$ cat src/rtl/seq_mult_param_if.sv
// Handshake and result bundle for the sequential chunked multiplier.
// The master drives start/abort/operands; the slave (the multiplier) drives results and status.
interface seq_mult_param_if #(
    parameter int DATA_W  = 8,
    parameter int CHUNK_W = 4
);
    localparam int N      = (CHUNK_W > 0) ? DATA_W / CHUNK_W : 1;
    localparam int STEPS  = N * N;
    localparam int STEP_W = (STEPS > 1) ? $clog2(STEPS) : 1;

    logic                start;
    logic                abort;
    logic [DATA_W-1:0]   dataa;
    logic [DATA_W-1:0]   datab;
    logic [2*DATA_W-1:0] product;
    logic                done;
    logic                busy;
    logic                err;
    logic [1:0]          state_out;
    logic [STEP_W-1:0]   step_out;

    modport master (
        output start, abort, dataa, datab,
        input  product, done, busy, err, state_out, step_out
    );

    modport slave (
        input  start, abort, dataa, datab,
        output product, done, busy, err, state_out, step_out
    );
endinterface

$ cat src/rtl/seq_mult_param.sv
// Sequential DATA_W x DATA_W unsigned multiplier: one CHUNK_W x CHUNK_W partial product
// per cycle, shifted into a 2*DATA_W accumulator over (DATA_W/CHUNK_W)^2 steps.
module seq_mult_param #(
    parameter int DATA_W  = 8,
    parameter int CHUNK_W = 4
) (
    input  logic             clk,
    input  logic             reset_a,
    seq_mult_param_if.slave  mult_if
);
    localparam int N      = (CHUNK_W > 0) ? DATA_W / CHUNK_W : 1;
    localparam int STEPS  = N * N;
    localparam int STEP_W = (STEPS > 1) ? $clog2(STEPS) : 1;
    localparam int PROD_W = 2 * DATA_W;
    localparam logic [STEP_W-1:0] LAST_STEP = STEP_W'(STEPS - 1);

    generate
        if ((CHUNK_W < 1) ? 1'b1 : ((DATA_W % CHUNK_W) != 0)) begin : g_bad_params
            $error("seq_mult_param: DATA_W must be a positive multiple of CHUNK_W");
        end
    endgenerate

    typedef enum logic [1:0] {
        S_IDLE = 2'b00,
        S_CALC = 2'b01,
        S_DONE = 2'b10,
        S_ERR  = 2'b11
    } state_e;

    state_e              state_q, state_d;
    logic [PROD_W-1:0]   product_q, product_d;
    logic [STEP_W-1:0]   step_q, step_d;
    logic [DATA_W-1:0]   a_q, a_d;
    logic [DATA_W-1:0]   b_q, b_d;

    int unsigned         idx_i;
    int unsigned         idx_j;
    logic [CHUNK_W-1:0]  a_chunk;
    logic [CHUNK_W-1:0]  b_chunk;
    logic [2*CHUNK_W-1:0] pp;
    logic [PROD_W-1:0]   pp_shifted;
    logic                accept;

    // Step s walks the multiplicand chunks fastest: i = s mod N, j = s div N.
    always_comb begin
        idx_i      = int'(step_q) % N;
        idx_j      = int'(step_q) / N;
        a_chunk    = a_q[idx_i*CHUNK_W +: CHUNK_W];
        b_chunk    = b_q[idx_j*CHUNK_W +: CHUNK_W];
        pp         = {{CHUNK_W{1'b0}}, a_chunk} * {{CHUNK_W{1'b0}}, b_chunk};
        pp_shifted = PROD_W'(pp) << (CHUNK_W * (idx_i + idx_j));
    end

    always_comb begin
        // NOTE: every next-state signal defaults to its current value so no path infers a latch.
        state_d   = state_q;
        product_d = product_q;
        step_d    = step_q;
        a_d       = a_q;
        b_d       = b_q;
        accept    = 1'b0;

        if (mult_if.abort) begin
            state_d   = S_IDLE;
            product_d = '0;
            step_d    = '0;
        end else begin
            unique case (state_q)
                S_CALC: begin
                    if (mult_if.start) begin
                        state_d = S_ERR;
                    end else begin
                        product_d = product_q + pp_shifted;
                        if (step_q == LAST_STEP) begin
                            step_d  = '0;
                            state_d = S_DONE;
                        end else begin
                            step_d = step_q + STEP_W'(1);
                        end
                    end
                end
                S_DONE: begin
                    if (mult_if.start) accept  = 1'b1;
                    else               state_d = S_IDLE;
                end
                default: begin
                    accept = mult_if.start;
                end
            endcase

            if (accept) begin
                a_d       = mult_if.dataa;
                b_d       = mult_if.datab;
                product_d = '0;
                step_d    = '0;
                state_d   = S_CALC;
            end
        end
    end

    // NOTE: state uses non-blocking assignments so every register samples pre-edge values.
    always_ff @(posedge clk or negedge reset_a) begin
        if (!reset_a) begin
            state_q   <= S_IDLE;
            product_q <= '0;
            step_q    <= '0;
            a_q       <= '0;
            b_q       <= '0;
        end else begin
            state_q   <= state_d;
            product_q <= product_d;
            step_q    <= step_d;
            a_q       <= a_d;
            b_q       <= b_d;
        end
    end

    assign mult_if.product   = product_q;
    assign mult_if.step_out  = step_q;
    assign mult_if.state_out = state_q;
    assign mult_if.done      = (state_q == S_DONE);
    assign mult_if.busy      = (state_q == S_CALC);
    assign mult_if.err       = (state_q == S_ERR);
endmodule

$ cat src/flat_wrapper.sv
// flat-port wrapper written by rule: the top's interface ports become plain ports
module seq_mult_param_flat 
#(
    parameter int DATA_W  = 8,
    parameter int CHUNK_W = 4
)
  (clk, reset_a, mult_if_start, mult_if_abort, mult_if_dataa, mult_if_datab, mult_if_product, mult_if_done, mult_if_busy, mult_if_err, mult_if_state_out, mult_if_step_out);
  seq_mult_param_if #(.DATA_W(DATA_W), .CHUNK_W(CHUNK_W)) mult_if_i ();
  input  logic clk;
  input  logic reset_a;
  input wire logic [$bits(mult_if_i.start)-1:0] mult_if_start;
  input wire logic [$bits(mult_if_i.abort)-1:0] mult_if_abort;
  input wire logic [$bits(mult_if_i.dataa)-1:0] mult_if_dataa;
  input wire logic [$bits(mult_if_i.datab)-1:0] mult_if_datab;
  output wire logic [$bits(mult_if_i.product)-1:0] mult_if_product;
  output wire logic [$bits(mult_if_i.done)-1:0] mult_if_done;
  output wire logic [$bits(mult_if_i.busy)-1:0] mult_if_busy;
  output wire logic [$bits(mult_if_i.err)-1:0] mult_if_err;
  output wire logic [$bits(mult_if_i.state_out)-1:0] mult_if_state_out;
  output wire logic [$bits(mult_if_i.step_out)-1:0] mult_if_step_out;
  assign mult_if_i.start = mult_if_start;
  assign mult_if_i.abort = mult_if_abort;
  assign mult_if_i.dataa = mult_if_dataa;
  assign mult_if_i.datab = mult_if_datab;
  assign mult_if_product = mult_if_i.product;
  assign mult_if_done = mult_if_i.done;
  assign mult_if_busy = mult_if_i.busy;
  assign mult_if_err = mult_if_i.err;
  assign mult_if_state_out = mult_if_i.state_out;
  assign mult_if_step_out = mult_if_i.step_out;
  seq_mult_param #(.DATA_W(DATA_W), .CHUNK_W(CHUNK_W)) u_core (.clk(clk), .reset_a(reset_a), .mult_if(mult_if_i));
endmodule
$ cat config.mk
export PLATFORM = asap7
export DESIGN_NAME = seq_mult_param_flat
export DESIGN_NICKNAME = d
export VERILOG_FILES = /design/src/rtl/seq_mult_param_if.sv /design/src/rtl/seq_mult_param.sv /design/src/flat_wrapper.sv
export SDC_FILE = /design/constraint.sdc
export NUM_CORES = 1
export LEC_CHECK = 0
export BUFFER_PORTS_ARGS = -buffer_cell BUFx2_ASAP7_75t_R
export CAP_MARGIN = 20
export CORE_ASPECT_RATIO = 0.9
export CORE_MARGIN = 1.5
export CORE_UTILIZATION = 45
export CORNER = BC
export DETAILED_ROUTE_END_ITERATION = 16
export GPL_ROUTABILITY_DRIVEN = 1
export PLACE_DENSITY = 0.7
export SYNTH_ARGS = -nofsm -noshare
export SYNTH_HDL_FRONTEND = slang
export SYNTH_SLANG_ARGS = --single-unit
$ cat constraint.sdc
# times in ps, capacitances in fF
create_clock -name clk -period 740 [get_ports clk]
set_input_delay 111 -clock clk [delete_from_list [all_inputs] [get_ports clk]]
set_output_delay 111 -clock clk [all_outputs]
set_load 2 [all_outputs]
Word-level counts from Yosys, hierarchy flattened
Index checks and enable logic that the tools add are counted.
Word-level totals
  bits of input ports: 20
  register bits after elaboration: 36
Operators by class
  bitwise operators: 1
  shift-type cells: 3
  muxes and demuxes: 18
  add/subtract/negate cells: 3
  equal/unequal tests: 7
  reductions and logical operators: 5
  multiply operators: 1
Operators with widths (number)
  $mux 16: 4
  $shl 8x32->16: 1
  $mux 2: 10
  $add 16x16->16: 1
  $shiftx 8x4->4: 2
  $mul 4x4->8: 1
  $eq 2x2->1 const B: 3
  $ne 5x3->1 const B: 1
  $ne 4x3->1 const B: 1
  $pmux 2 s2: 1
  $reduce_and 2->1: 2
  $reduce_bool 4->1: 1
  $ne 3x1->1 const B: 1
  $reduce_and 3->1: 1
  $reduce_bool 3->1: 1
  $add 1x1->2: 1
  $add 2x1->2 const B: 1
  $eq 2x1->1 const B: 1
  $mux 1: 2
  $pmux 1 s2: 1
  $not 1->1: 1

Logic depth before layout (Yosys ltp)
Gate-level depths: netlist (run 1).
  word-level depth: 8
  depth in mapped cells: 21

Least setup slack after synthesis (run 1)
OpenSTA, ideal clock, no wires.
  path kind: flip-flop to flip-flop
  from: register u_core.step_q[0], in the netlist u_core.mult_if.step_out[0]
  to: register u_core.product_q[15], in the netlist u_core.mult_if.product[15]
  data arrival time: 520.7 ps
  path buffers: 2
  clock period less this slack: 535.3 ps
  cell stages (with the launch flop): 21
  data required time: 725.4 ps
  path slack: 204.7 ps
  cells stage by stage: DFFASRHQNx1 -> BUFx6f -> AND2x4 -> AOI21x1 -> NAND2x1 -> XNOR2x2 -> XNOR2x2 -> FAx1 -> FAx1 -> BUFx2 -> AND3x1 -> OA211x2 -> AO211x2 -> AOI221x1 -> MAJx2 -> MAJx2 -> AOI211x1 -> OA21x2 -> XNOR2x1 -> AND3x1 -> AO21x2
On the way
  cells in the longest elaborated chain, start to end: 8
  elaborated cells between the ends (all ways): 9
  those cells by class: add/sub (2); mul (1); shift (2); mux (4)
Ends and longest elaborated chain
  from (decl): line seq_mult_param.sv:32  | logic [STEP_W-1:0] step_q, step_d;
  from (signal assigned): line seq_mult_param.sv:112  | step_q <= step_d;
  $shiftx 8x4->4: line seq_mult_param.sv:48  | a_chunk = a_q[idx_i*CHUNK_W +: CHUNK_W];
  $mul 4x4->8: line seq_mult_param.sv:50  | pp = {{CHUNK_W{1'b0}}, a_chunk} * {{CHUNK_W{1'b0}}, b_chunk};
  $shl 8x32->16 (*): line seq_mult_param.sv:51  | pp_shifted = PROD_W'(pp) << (CHUNK_W * (idx_i + idx_j));
  $add 16x16->16 (*): line seq_mult_param.sv:73  | product_d = product_q + pp_shifted;
  $mux 16 (*): line seq_mult_param.sv:70  | if (mult_if.start) begin
  $mux 16 (*): line seq_mult_param.sv:68  | unique case (state_q)
  $mux 16 (*): line seq_mult_param.sv:91  | if (accept) begin
  $mux 16 (*): line seq_mult_param.sv:63  | if (mult_if.abort) begin
  to (signal assigned): line seq_mult_param.sv:111  | product_q <= product_d;
  to (decl): line seq_mult_param.sv:31  | logic [PROD_W-1:0] product_q, product_d;
Mark *: on every way between the ends. The rest lies on a longest branch, timed or not. The select of a mux whose other input is x is not followed.
A chain may end at the register's enable or synchronous reset.

Worst setup path after layout (run 1)
  from: register u_core.step_q[0], in the netlist u_core.mult_if.step_out[0]
  to: register u_core.product_q[13], in the netlist u_core.mult_if.product[13]
The elaborated chain is that of the path after synthesis.

==> out/metrics.cfg, run 1 <==
[clocking]
clkLatencyLatePin_ps=44
clock-root-buffer=BUFx4_ASAP7_75t_R
clockBufferDepth=2
ctsHoldBuffers=0
cts_post_setup_buffers_inserted=0
clk_pin_slew_ps=18
number_of_cts_inserted_buffers=5
ctsResizeCount=0
clock_sinks=36
cts_tree=built
h-tree-depth=2

[floorplanning]
start_util_pct=46.6
dieHeight_um=13.6
floorplan.io_pins=43
rows=38
full_die_area_um2=200
dieWidth_um=14.7
core-area_um2=120

[synthesis]
mappedNetlistArea_um2=55.7
synth_ff_type=DFFASRHQNx1_ASAP7_75t_R
yosysSeqAreaShare_pct=24.5
yosysTopAreaCellShare_pct=24.5
postSynthCellCount=436
yosys.area_share.simple_pct=27.8
synthesized_area_divided_by_synthesized_cell_count_um2=0.128
synth_seq_cells=36
yosysUniqueCellTypes=47
yosys.area_share.xor_xnor_pct=7.62
synth_async_sr_flop_share_pct=100
post_synth_main_area_contributors=DFFASRHQNx1_ASAP7_75t_R, NAND2x1_ASAP7_75t_R, AND2x2_ASAP7_75t_R
synth_compound_gate_area_share_pct=31.4
synth_top_cell_by_area=DFFASRHQNx1_ASAP7_75t_R
synth_comb_area_leader=compound AO/OA/AOI/OAI gates
synth-adder-area-share_pct=3.69
synth_warnings=1

[routing]
drt_drc_violations_left=0
number_of_drc_violations_after_detailed_routing_iteration_0=111
route.m3.wl_um=596
antenna_left=0
wire_per_inst_um=2.07
drt_pass1_iterations=3
route.layer.m2.wl_um=473
m4_wirelength_from_detailed_routing_um=110
total_wirelength_um=1200
route.vias.total=4340
route.detailed.vias_per_inst=7.48

[run]
max_cap_viol_count=0

[global_route]
wire_length_of_the_first_global_routing_pass_um=1930
globalRouteOverflowTotal=0
pin_count_of_the_biggest_net_entering_global_routing=37
first_global_vias=4021
grt_usage_pct=7.40

[power]
worst_vdd_rail_ir_drop_uv=1730
total_leakage_power_nw=37.3
powerDensity_nw_per_um2=8760

[sta]
whs_ps=38.1
report.final.hold_viol_count=0
rsz0062_at_grt=no
setup_viol_count_final=0
finalClockSkew_ps=3.14
timing.max_slew.rel_slack_pct=36.6
layout_min_cycle_time_ps=693
fin_setup_tns_ps=0
worst_pin_slew_ps=203
final_number_of_max_transition_violations=0
fmaxAchievable_mhz=1440
post-route-period-util_pct=93.6
layout_setup_ws_ps=47.2

[place]
place.gp.congestion=0.545
place_ws_ps=56.1
hpwlAfterDp_um=939
place.port_buffers=42
placed_area_um2=61.1

[layout]
nets=526
area.sequential_um2=13.6
area_growth_pct=11.5
final_cell_mix=NAND2x1_ASAP7_75t_R, BUFx2_ASAP7_75t_R, AND2x2_ASAP7_75t_R, DFFASRHQNx1_ASAP7_75t_R, TIEHIx1_ASAP7_75t_R
post_route_cells_drive_above_1_share_pct=38.5
layout.cell_area.non_filler_um2=62.1
multiInputGateArea_um2=39.3
antennaDiodeCount=0
final.fill_count=638

[worst_setup_path]
cp_max_fo=11
critical_path_capture_point_type=flip-flop
critPathRequiredTime_ps=771
timing_worst_setup_path_type=flip-flop to flip-flop
arrival_time_of_data_at_the_critical_path_endpoint_ps=724
critPathLaunchType=flip-flop

[outcome]
run_status=completed

[worst_hold_path]
min-delay-path-class=flip-flop to flip-flop

## final timing paths
check / slack, ps / cells past startpoint / start / endpoint
min reg2reg: 38 / 1 / u_core.mult_if.product[3] / u_core.mult_if.product[3]
min in group asynchronous: 80 / 1 / reset_a / u_core.mult_if.product[14]
max reg2reg: 47 / 18 / u_core.mult_if.step_out[0] / u_core.mult_if.product[13]
max: 47 / 18 / u_core.mult_if.step_out[0] / u_core.mult_if.product[13]
min: 38 / 1 / u_core.mult_if.product[3] / u_core.mult_if.product[3]
max in group asynchronous: 624 / 1 / reset_a / u_core.b_q[1]
## logic make-up (layout without fill, tap and decap cells)
family                   after synthesis  after routing
other                                  1             36
buffers and inverters                 46             79
adder cells (fa/ha/maj)               14             14
AND/OR/NAND/NOR                      165            165
flip-flops                            36             36
XOR/XNOR                              26             26
AO/OA/AOI/OAI                        148            148
## flip-flops by register name, summed over array words and instances, names as in the netlist
name                      cells
u_core.mult_if.product       16
u_core.a_q                    8
u_core.mult_if.state_out      2
u_core.mult_if.step_out       2
u_core.b_q                    8
## per-layer routing
layer / up-vias / part of all wire [%] / track usage, %
M1: 1666 / - / -
M2: 2420 / 39 / 17.0
M3: 232 / 50 / 15.1
M4: 20 / 9.2 / 2.31
M5: 2 / 1.6 / 1.56
M6: 0 / 0 / 0
M7: - / 0 / 0
## worst max-delay path, stage by stage, from the launching register on
cell and delay (ps):
DFFASRHQNx1_ASAP7_75t_R 71, INVx2_ASAP7_75t_R 32, AOI21x1_ASAP7_75t_R 35, NAND2x1_ASAP7_75t_R 34
XNOR2x2_ASAP7_75t_R 28, XNOR2x2_ASAP7_75t_R 27, FAx1_ASAP7_75t_R 78, FAx1_ASAP7_75t_R 120
AND2x2_ASAP7_75t_R 39, AO32x1_ASAP7_75t_R 25, AO211x2_ASAP7_75t_R 18, AOI221x1_ASAP7_75t_R 17
MAJx2_ASAP7_75t_R 26, MAJx2_ASAP7_75t_R 27, AOI211x1_ASAP7_75t_R 27, NOR2x2_ASAP7_75t_R 18
AND4x1_ASAP7_75t_R 23, OR5x1_ASAP7_75t_R 17, AND2x4_ASAP7_75t_R 14
## power by group
part           internal (W)  leakage [nW]  switching [W]  total (W)
combinational      0.000189          32.4       0.000206   0.000396
clock             0.0000324         0.843      0.0000287  0.0000612
sequential        0.0000726          4.03      0.0000152  0.0000877
## Yosys cell counts, types with 14 or more instances
master and count:
AND2x2_ASAP7_75t_R 36, AND3x1_ASAP7_75t_R 20, AO21x1_ASAP7_75t_R 32, AOI21x1_ASAP7_75t_R 18, BUFx2_ASAP7_75t_R 14, DFFASRHQNx1_ASAP7_75t_R 36
INVx1_ASAP7_75t_R 27, NAND2x1_ASAP7_75t_R 42, OA211x2_ASAP7_75t_R 16, OA21x2_ASAP7_75t_R 28, OR3x1_ASAP7_75t_R 15, XNOR2x2_ASAP7_75t_R 15
## per-stage QoR
stage                     instances  util, %  total power [W]
after global routing            580     51.9         0.000563
after CTS                       580     51.9         0.000544
after floorplan                 471        -         0.000445
final                           580     51.9         0.000545
after detailed placement        572     51.1         0.000483
after global placement          572     51.1         0.000480
## layout make-up
class	count	area share, %
multi-input combinational	353	63.3
sequential	36	22.0
timing repair buffer	42	4.93
tap	76	3.57
tie	36	2.53
inverter	29	2.11
clock buffer	7	1.48
clock inverter	1	0.164
(Power assumes the default switching activity.)
==> run 2: changes to the inputs <==
- GPL_TIMING_DRIVEN: default -> 0
==> run 2 against run 1 <==
Clock-buffer cell count fell by 1. Die area is the same. Routed wire length increased by 1.4%. Clock power fell by 11%. Via count up 2.4%. Global-route usage up 0.14 points. Sequential power is 1% lower. Worst setup slack gained 110 ps. Utilization is 1.0 points higher. Clock skew decreased by 0.52 ps.
==> out/metrics.cfg, run 2 (synthesized netlist as in run 1, its figures left out) <==
[layout]
area_growth_pct=13.7
final_common_cell=BUFx2_ASAP7_75t_R
largest_register_ff_count=16  ; unchanged
final.fill_count=661  ; +3.6%
nets=542  ; +3.0%
final_cell_mix=BUFx2_ASAP7_75t_R, NAND2x1_ASAP7_75t_R, AND2x2_ASAP7_75t_R, DFFASRHQNx1_ASAP7_75t_R, TIEHIx1_ASAP7_75t_R
antennaDiodeCount=0  ; unchanged
post_route_cells_drive_above_1_share_pct=40.4  ; +1.9 points

[clocking]
number_of_cts_inserted_buffers=5  ; unchanged
cts_post_setup_buffers_inserted=0  ; unchanged
ctsResizeCount=0  ; unchanged
ctsHoldBuffers=0  ; unchanged
clk_pin_slew_ps=18  ; about the same
clock-root-buffer=BUFx4_ASAP7_75t_R
clock_sinks=36  ; unchanged
clkLatencyLatePin_ps=43  ; about the same
h-tree-depth=2  ; unchanged
clockBufferDepth=2  ; unchanged
cts_tree=built

[power]
power.switching_w=0.000252  ; +0.63%
pwr-share-comb_pct=74.0  ; +1.3 points
powerDensity_nw_per_um2=8590  ; -2.0%
power.clock.fraction_pct=10.0  ; -1.2 points
total_leakage_power_nw=38.7  ; +3.8%
cell_internal_pwr_w=0.000292  ; -0.72%
sequentialPowerShare_pct=16.0  ; about the same
worst_vdd_rail_ir_drop_uv=2020  ; +16%
p_sw_share_pct=46.3  ; +0.34 points

[floorplanning]
rows=38  ; unchanged
dieHeight_um=13.6  ; unchanged
floorplan.io_pins=43  ; unchanged
core-area_um2=120  ; unchanged
dieWidth_um=14.7  ; unchanged
start_util_pct=46.6  ; unchanged
full_die_area_um2=200  ; unchanged

[global_route]
pin_count_of_the_biggest_net_entering_global_routing=37  ; unchanged
grt_usage_pct=7.54  ; +0.14 points
wire_length_of_the_first_global_routing_pass_um=1960  ; +1.7%
first_global_vias=4031  ; +0.25%
globalRouteOverflowTotal=0  ; unchanged

[routing]
number_of_drc_violations_after_detailed_routing_iteration_0=114  ; +2.7%
route.detailed.vias_per_inst=7.46  ; -0.35%
drt_drc_violations_left=0  ; unchanged
route.vias.total=4444  ; +2.4%
antenna_left=0  ; unchanged
drt_pass1_iterations=4  ; +1
total_wirelength_um=1220  ; +1.4%
wire_per_inst_um=2.04  ; -1.3%

[worst_setup_path]
regToRegStartpoint=u_core.mult_if.step_out[1]
r2r_cells=20  ; +2
arrival_time_of_data_at_the_critical_path_endpoint_ps=613  ; -111 ps
critPathLaunchType=flip-flop
reg2reg_setup_slack_ps=157  ; +110 ps
crit-reg2reg-capture=u_core.mult_if.product[15]
worstSetupStartpoint=u_core.mult_if.step_out[1]
timing_worst_setup_path_type=flip-flop to flip-flop
critPathRequiredTime_ps=770  ; about the same
critical_path_capture_point_type=flip-flop
cp_max_fo=10  ; -1

[sta]
layout_min_cycle_time_ps=583  ; -110 ps
rsz0062_at_grt=no
fmaxAchievable_mhz=1710  ; +19%
finalClockSkew_ps=2.63  ; -0.518 ps
whs_ps=38.4  ; +0.304 ps
layout_setup_ws_ps=157  ; +110 ps
worst_pin_slew_ps=142  ; -61.0 ps
timing.max_slew.rel_slack_pct=55.7  ; +19 points
report.final.hold_viol_count=0  ; unchanged
setup_viol_count_final=0  ; unchanged
fin_setup_tns_ps=0  ; unchanged
final_number_of_max_transition_violations=0  ; unchanged
post-route-period-util_pct=78.8  ; -15 points

[outcome]
run_status=completed

[place]
place.gp.congestion=0.538  ; -1.3%
place_ws_ps=163  ; +107 ps
place.port_buffers=41  ; -2.4%
hpwlAfterDp_um=970  ; +3.3%

[worst_hold_path]
timing.hold.worst_endpoint=u_core.mult_if.product[3]
worst_hold_startpoint=u_core.mult_if.product[3]
min-delay-path-class=flip-flop to flip-flop
worstHoldPathCells=1  ; unchanged

[run]
max_cap_viol_count=0  ; unchanged

## run 2: changes by cell type in the layout (fill, tap and decap cells not counted), sizes merged
cell	change
INV	+1
BUF	+15
## run 2: worst max path at each step
stage / endpoint / slack (ps) / cells after the start
2_1_floorplan: u_core.mult_if.product[15] / 205 / 20
3_3_place_gp: u_core.mult_if.product[15] / 166 / 20
3_5_place_dp: u_core.mult_if.product[15] / 163 / 20
4_1_cts: u_core.mult_if.product[15] / 157 / 20
5_1_grt: u_core.mult_if.product[15] / 140 / 20
6_report: u_core.mult_if.product[15] / 157 / 20
## run 2: per-stage QoR
step / utilization [%] / instance area [um^2] / power [W] / instances
final: 52.9 / 63.4 / 0.000544 / 596
after floorplan: - / 57.2 / 0.000445 / 471
after detailed placement: 52.2 / 62.4 / 0.000489 / 588
after CTS: 52.9 / 63.4 / 0.000545 / 596
after global placement: 52.2 / 62.4 / 0.000484 / 588
after global routing: 52.9 / 63.4 / 0.000563 / 596
## run 2: metal layers
| layer | GRT usage, % | vias up | wire length [um] |
|---|---|---|---|
| M6 | 0 | 0 | 0 |
| M4 | 2.51 | 23 | 118 |
| M3 | 15.4 | 254 | 607 |
| M7 | 0 | - | 0 |
| M5 | 1.58 | 2 | 24 |
| M2 | 17.1 | 2468 | 468 |
| M1 | - | 1697 | - |
## run 2: power groups by stage
stage | Sequential [W] | Combinational (W) | Clock (W)
4_1_cts | 0.0000869 | 0.000402 | 0.0000558
2_1_floorplan | 0.0000863 | 0.000358 | 0
3_5_place_dp | 0.0000885 | 0.000400 | 0
5_1_grt | 0.0000877 | 0.000418 | 0.0000576
6_report | 0.0000868 | 0.000403 | 0.0000545
3_3_place_gp | 0.0000882 | 0.000396 | 0
## run 2: final cells by class
cell class                 count  area [um^2]  area share [%]
clock buffer                   6        0.744            1.17
tie                           36         1.57            2.49
clock inverter                 2        0.160           0.253
sequential                    36         13.6            21.5
tap                           76         2.22            3.50
multi-input combinational    353         39.3            62.0
inverter                      29         1.31            2.07
timing repair buffer          41         2.99            4.72
buffer                        17         1.40            2.21
## run 2: worst max-delay path, cell delays in order (launching register included)
cell,delay (ps)
DFFASRHQNx1_ASAP7_75t_R,44
BUFx6f_ASAP7_75t_R,19
INVx3_ASAP7_75t_R,14
AOI21x1_ASAP7_75t_R,22
NAND2x1_ASAP7_75t_R,28
XNOR2x2_ASAP7_75t_R,27
XNOR2x2_ASAP7_75t_R,27
FAx1_ASAP7_75t_R,58
FAx1_ASAP7_75t_R,55
BUFx2_ASAP7_75t_R,27
AND3x1_ASAP7_75t_R,24
OA211x2_ASAP7_75t_R,22
AO211x2_ASAP7_75t_R,17
AOI221x1_ASAP7_75t_R,20
MAJx2_ASAP7_75t_R,29
MAJx2_ASAP7_75t_R,29
AOI211x1_ASAP7_75t_R,24
OA21x2_ASAP7_75t_R,25
XNOR2x1_ASAP7_75t_R,19
AND3x1_ASAP7_75t_R,19
AO21x2_ASAP7_75t_R,12
==> run 3: changes to the inputs <==
- ABC_AREA: default -> 1
- clock period: 740 -> 574 ps (I/O delays scaled with it)
==> run 3 against run 2 <==
Sequential cell count unchanged. Register-to-register slack worse by 95 ps. Clock-buffer cell count up 1. Total power grew 4.4%. Cell area rose by 2.7%. Worst hold slack improved by 6.1 ps. Combinational power up 2%. Global-route usage is 0.60 points lower.
==> out/metrics.cfg, run 3 <==
[worst_setup_path]
critPathRequiredTime_ps=604  ; -167 ps
crit-reg2reg-capture=u_core.mult_if.product[12]
regToRegStartpoint=u_core.mult_if.step_out[0]
timing_worst_setup_path_type=flip-flop to flip-flop
critical_path_capture_point_type=flip-flop
critPathLaunchType=flip-flop
worstSetupStartpoint=u_core.mult_if.step_out[0]
reg2reg_setup_slack_ps=61  ; -95 ps
worstSetupEndpoint=u_core.mult_if.product[12]
r2r_cells=22  ; +10%
cp_max_fo=10  ; unchanged
arrival_time_of_data_at_the_critical_path_endpoint_ps=542  ; -71 ps

[place]
place.gp.congestion=0.569  ; +5.7%
place.port_buffers=42  ; +2.4%
hpwlAfterDp_um=971  ; about the same

[power]
p_sw_share_pct=53.9  ; +7.6 points
pwr-share-comb_pct=72.3  ; -1.7 points
sequentialPowerShare_pct=16.1  ; about the same
cell_internal_pwr_w=0.000262  ; -10%
power.clock.fraction_pct=11.7  ; +1.7 points
powerDensity_nw_per_um2=8730  ; +1.6%
power.switching_w=0.000306  ; +22%
worst_vdd_rail_ir_drop_uv=1900  ; -5.7%
power.total_w=0.000568  ; +4.4%
total_leakage_power_nw=38.6  ; -0.35%

[synthesis]
synth_seq_cells=36  ; unchanged
yosysUniqueCellTypes=34  ; -28%
synth_top_cell_by_area=DFFASRHQNx1_ASAP7_75t_R
synth_ff_type=DFFASRHQNx1_ASAP7_75t_R
synth_warnings=1  ; unchanged
post_synth_main_area_contributors=DFFASRHQNx1_ASAP7_75t_R, NAND2x1_ASAP7_75t_R, OAI21x1_ASAP7_75t_R
dominant_cell_by_count_in_the_synthesized_netlist=NAND2x1_ASAP7_75t_R
synth_async_sr_flop_share_pct=100  ; unchanged
mappedNetlistArea_um2=57.2  ; +2.7%
synthesized_area_divided_by_synthesized_cell_count_um2=0.118  ; -7.7%
yosysTopAreaCellShare_pct=23.9  ; -0.64 points
yosysSeqAreaShare_pct=23.9  ; -0.64 points
synthTopCellsByCount=NAND2x1_ASAP7_75t_R, INVx1_ASAP7_75t_R, NOR2x1_ASAP7_75t_R
postSynthCellCount=485  ; +11%

[layout]
area_growth_pct=13.8  ; about the same
post_route_cells_drive_above_1_share_pct=24.7  ; -16 points
area.sequential_um2=13.6  ; unchanged
multiInputGateArea_um2=38.8  ; -1.4%
antennaDiodeCount=0  ; unchanged
final_cell_mix=NAND2x1_ASAP7_75t_R, INVx1_ASAP7_75t_R, NOR2x1_ASAP7_75t_R
final_common_cell=NAND2x1_ASAP7_75t_R
nets=594  ; +9.6%
largest_register_ff_count=16  ; unchanged
final.fill_count=665  ; +0.61%

[sta]
report.final.hold_viol_count=0  ; unchanged
worst_pin_slew_ps=129  ; -13.3 ps
fin_setup_tns_ps=0  ; unchanged
rsz0062_at_grt=no
post-route-period-util_pct=89.3  ; +10 points
timing.max_slew.rel_slack_pct=59.8  ; +4.2 points
finalClockSkew_ps=2.52  ; -0.109 ps
layout_min_cycle_time_ps=513  ; -70.7 ps
whs_ps=44.5  ; +6.07 ps
final_number_of_max_transition_violations=0  ; unchanged
setup_viol_count_final=0  ; unchanged
fmaxAchievable_mhz=1950  ; +14%

[outcome]
run_status=completed

[routing]
route.vias.total=4231  ; -4.8%
route.m3.wl_um=555  ; -8.6%
drt_drc_violations_left=0  ; unchanged
wire_per_inst_um=1.75  ; -14%
route.detailed.vias_per_inst=6.51  ; -13%
number_of_drc_violations_after_detailed_routing_iteration_0=43  ; -62%
route.layer.m2.wl_um=459  ; -1.9%
m4_wirelength_from_detailed_routing_um=101  ; -14%
drt_pass1_iterations=3  ; -1
total_wirelength_um=1140  ; -6.5%
antenna_left=0  ; unchanged

[clocking]
clk_pin_slew_ps=17  ; about the same
cts_tree=built
clkLatencyLatePin_ps=43  ; about the same
clock_sinks=36  ; unchanged
clockBufferDepth=2  ; unchanged
ctsResizeCount=0  ; unchanged
clock-root-buffer=BUFx4_ASAP7_75t_R
number_of_cts_inserted_buffers=5  ; unchanged
h-tree-depth=2  ; unchanged

[floorplanning]
core-area_um2=125  ; +4.1%
start_util_pct=45.9  ; -0.62 points
dieHeight_um=13.7  ; +1.0%
dieWidth_um=14.9  ; +1.1%
floorplan.io_pins=43  ; unchanged
full_die_area_um2=204  ; +2.1%
rows=39  ; +2.6%

[global_route]
grt_usage_pct=6.94  ; -0.60 points
globalRouteOverflowTotal=0  ; unchanged
wire_length_of_the_first_global_routing_pass_um=1890  ; -3.7%
first_global_vias=4076  ; +1.1%
pin_count_of_the_biggest_net_entering_global_routing=37  ; unchanged

[worst_hold_path]
min-delay-path-class=flip-flop to flip-flop

[run]
max_cap_viol_count=0  ; unchanged

-- run 3: cell types whose count changed in the layout (fill, tap and decap cells not counted), sizes merged, moves of 8 or more --
cell,previous run,this run
NOR2,11,60
AND4,10,0
OA211,16,2
NAND2,43,88
AND2,38,20
AO21,37,16
XNOR2,20,1
OAI21,10,52
OR3,16,2
MAJ,11,3
OA21,28,11
AOI21,18,39
INV,31,79
-- run 3: per-stage QoR --
stage | setup WS [ps] | util [%] | cells | area, um^2
2_1_floorplan | 78.2 | - | 520 | 58.7
4_1_cts | 23.5 | 52.1 | 648 | 64.9
6_report | 61.5 | 52.3 | 650 | 65.1
5_1_grt | 42.6 | 52.3 | 650 | 65.1
3_3_place_gp | 32.3 | 51.4 | 640 | 64.1
3_5_place_dp | 27.0 | 51.4 | 640 | 64.1
-- run 3: logic make-up after synthesis --
group / share of synthesized area [%]
buf+inv: 8.31
other cells: 0.0765
xor+xnor: 3.67
flops: 23.9
simple gates: 35.4
compound gates: 27.0
fa+ha+maj: 1.76
-- run 3: worst min path at each step --
stage,cells past startpoint,startpoint,endpoint
3_3_place_gp,1,u_core.mult_if.product[11],u_core.mult_if.product[11]
3_5_place_dp,1,u_core.mult_if.product[11],u_core.mult_if.product[11]
4_1_cts,1,u_core.mult_if.product[11],u_core.mult_if.product[11]
6_report,1,u_core.mult_if.product[11],u_core.mult_if.product[11]
2_1_floorplan,1,u_core.mult_if.product[8],u_core.mult_if.product[8]
5_1_grt,1,u_core.mult_if.product[11],u_core.mult_if.product[11]
-- run 3: layout make-up --
| type | count | area share, % |
|---|---|---|
| Buffer | 9 | 1.81 |
| Multi-Input combinational cell | 361 | 59.5 |
| Inverter | 78 | 5.49 |
| Tie cell | 36 | 2.42 |
| Clock buffer | 7 | 1.16 |
| Clock inverter | 1 | 0.134 |
| Sequential cell | 36 | 21.0 |
| Tap cell | 78 | 3.49 |
| Timing Repair Buffer | 44 | 4.97 |
-- run 3: routing by layer --
| layer | track usage [%] | share of wire (%) |
|---|---|---|
| M7 | 0 | 0 |
| M6 | 0 | 0 |
| M5 | 1.52 | 1.9 |
| M4 | 2.27 | 8.9 |
| M3 | 14.1 | 49 |
| M2 | 15.9 | 40 |
-- run 3: power by group through the flow --
stage / Clock (W) / Combinational (W) / Sequential, W
6_report: 0.0000662 / 0.000411 / 0.0000912
5_1_grt: 0.0000698 / 0.000429 / 0.0000919
3_3_place_gp: 0 / 0.000397 / 0.0000930
4_1_cts: 0.0000671 / 0.000403 / 0.0000914
3_5_place_dp: 0 / 0.000402 / 0.0000933
2_1_floorplan: 0 / 0.000363 / 0.0000921
-- run 3: worst max-delay path: stages (launching register included) --
cell and delay, ps:
DFFASRHQNx1_ASAP7_75t_R 44, BUFx6f_ASAP7_75t_R 18, BUFx12f_ASAP7_75t_R 15, NAND2x2_ASAP7_75t_R 11, OAI21x1_ASAP7_75t_R 16, NOR2x1_ASAP7_75t_R 15, NAND2x1_ASAP7_75t_R 13, NAND2x1_ASAP7_75t_R 13
XOR2x2_ASAP7_75t_R 27, FAx1_ASAP7_75t_R 29, BUFx3_ASAP7_75t_R 19, FAx1_ASAP7_75t_R 74, NAND2x1_ASAP7_75t_R 29, XOR2x2_ASAP7_75t_R 33, AOI21x1_ASAP7_75t_R 14, AOI21x1_ASAP7_75t_R 15
OAI21x1_ASAP7_75t_R 15, INVx1_ASAP7_75t_R 16, OAI21x1_ASAP7_75t_R 17, AOI21x1_ASAP7_75t_R 20, AOI21x1_ASAP7_75t_R 12, AND2x2_ASAP7_75t_R 18, OAI21x1_ASAP7_75t_R 8
-- run 3: what timing repair did --
item                                    CTS  global route
endpoints found under the hold margin     0             0
setup buffers                             0             2
endpoints found under the setup margin    0             1
hold buffers                              0             0
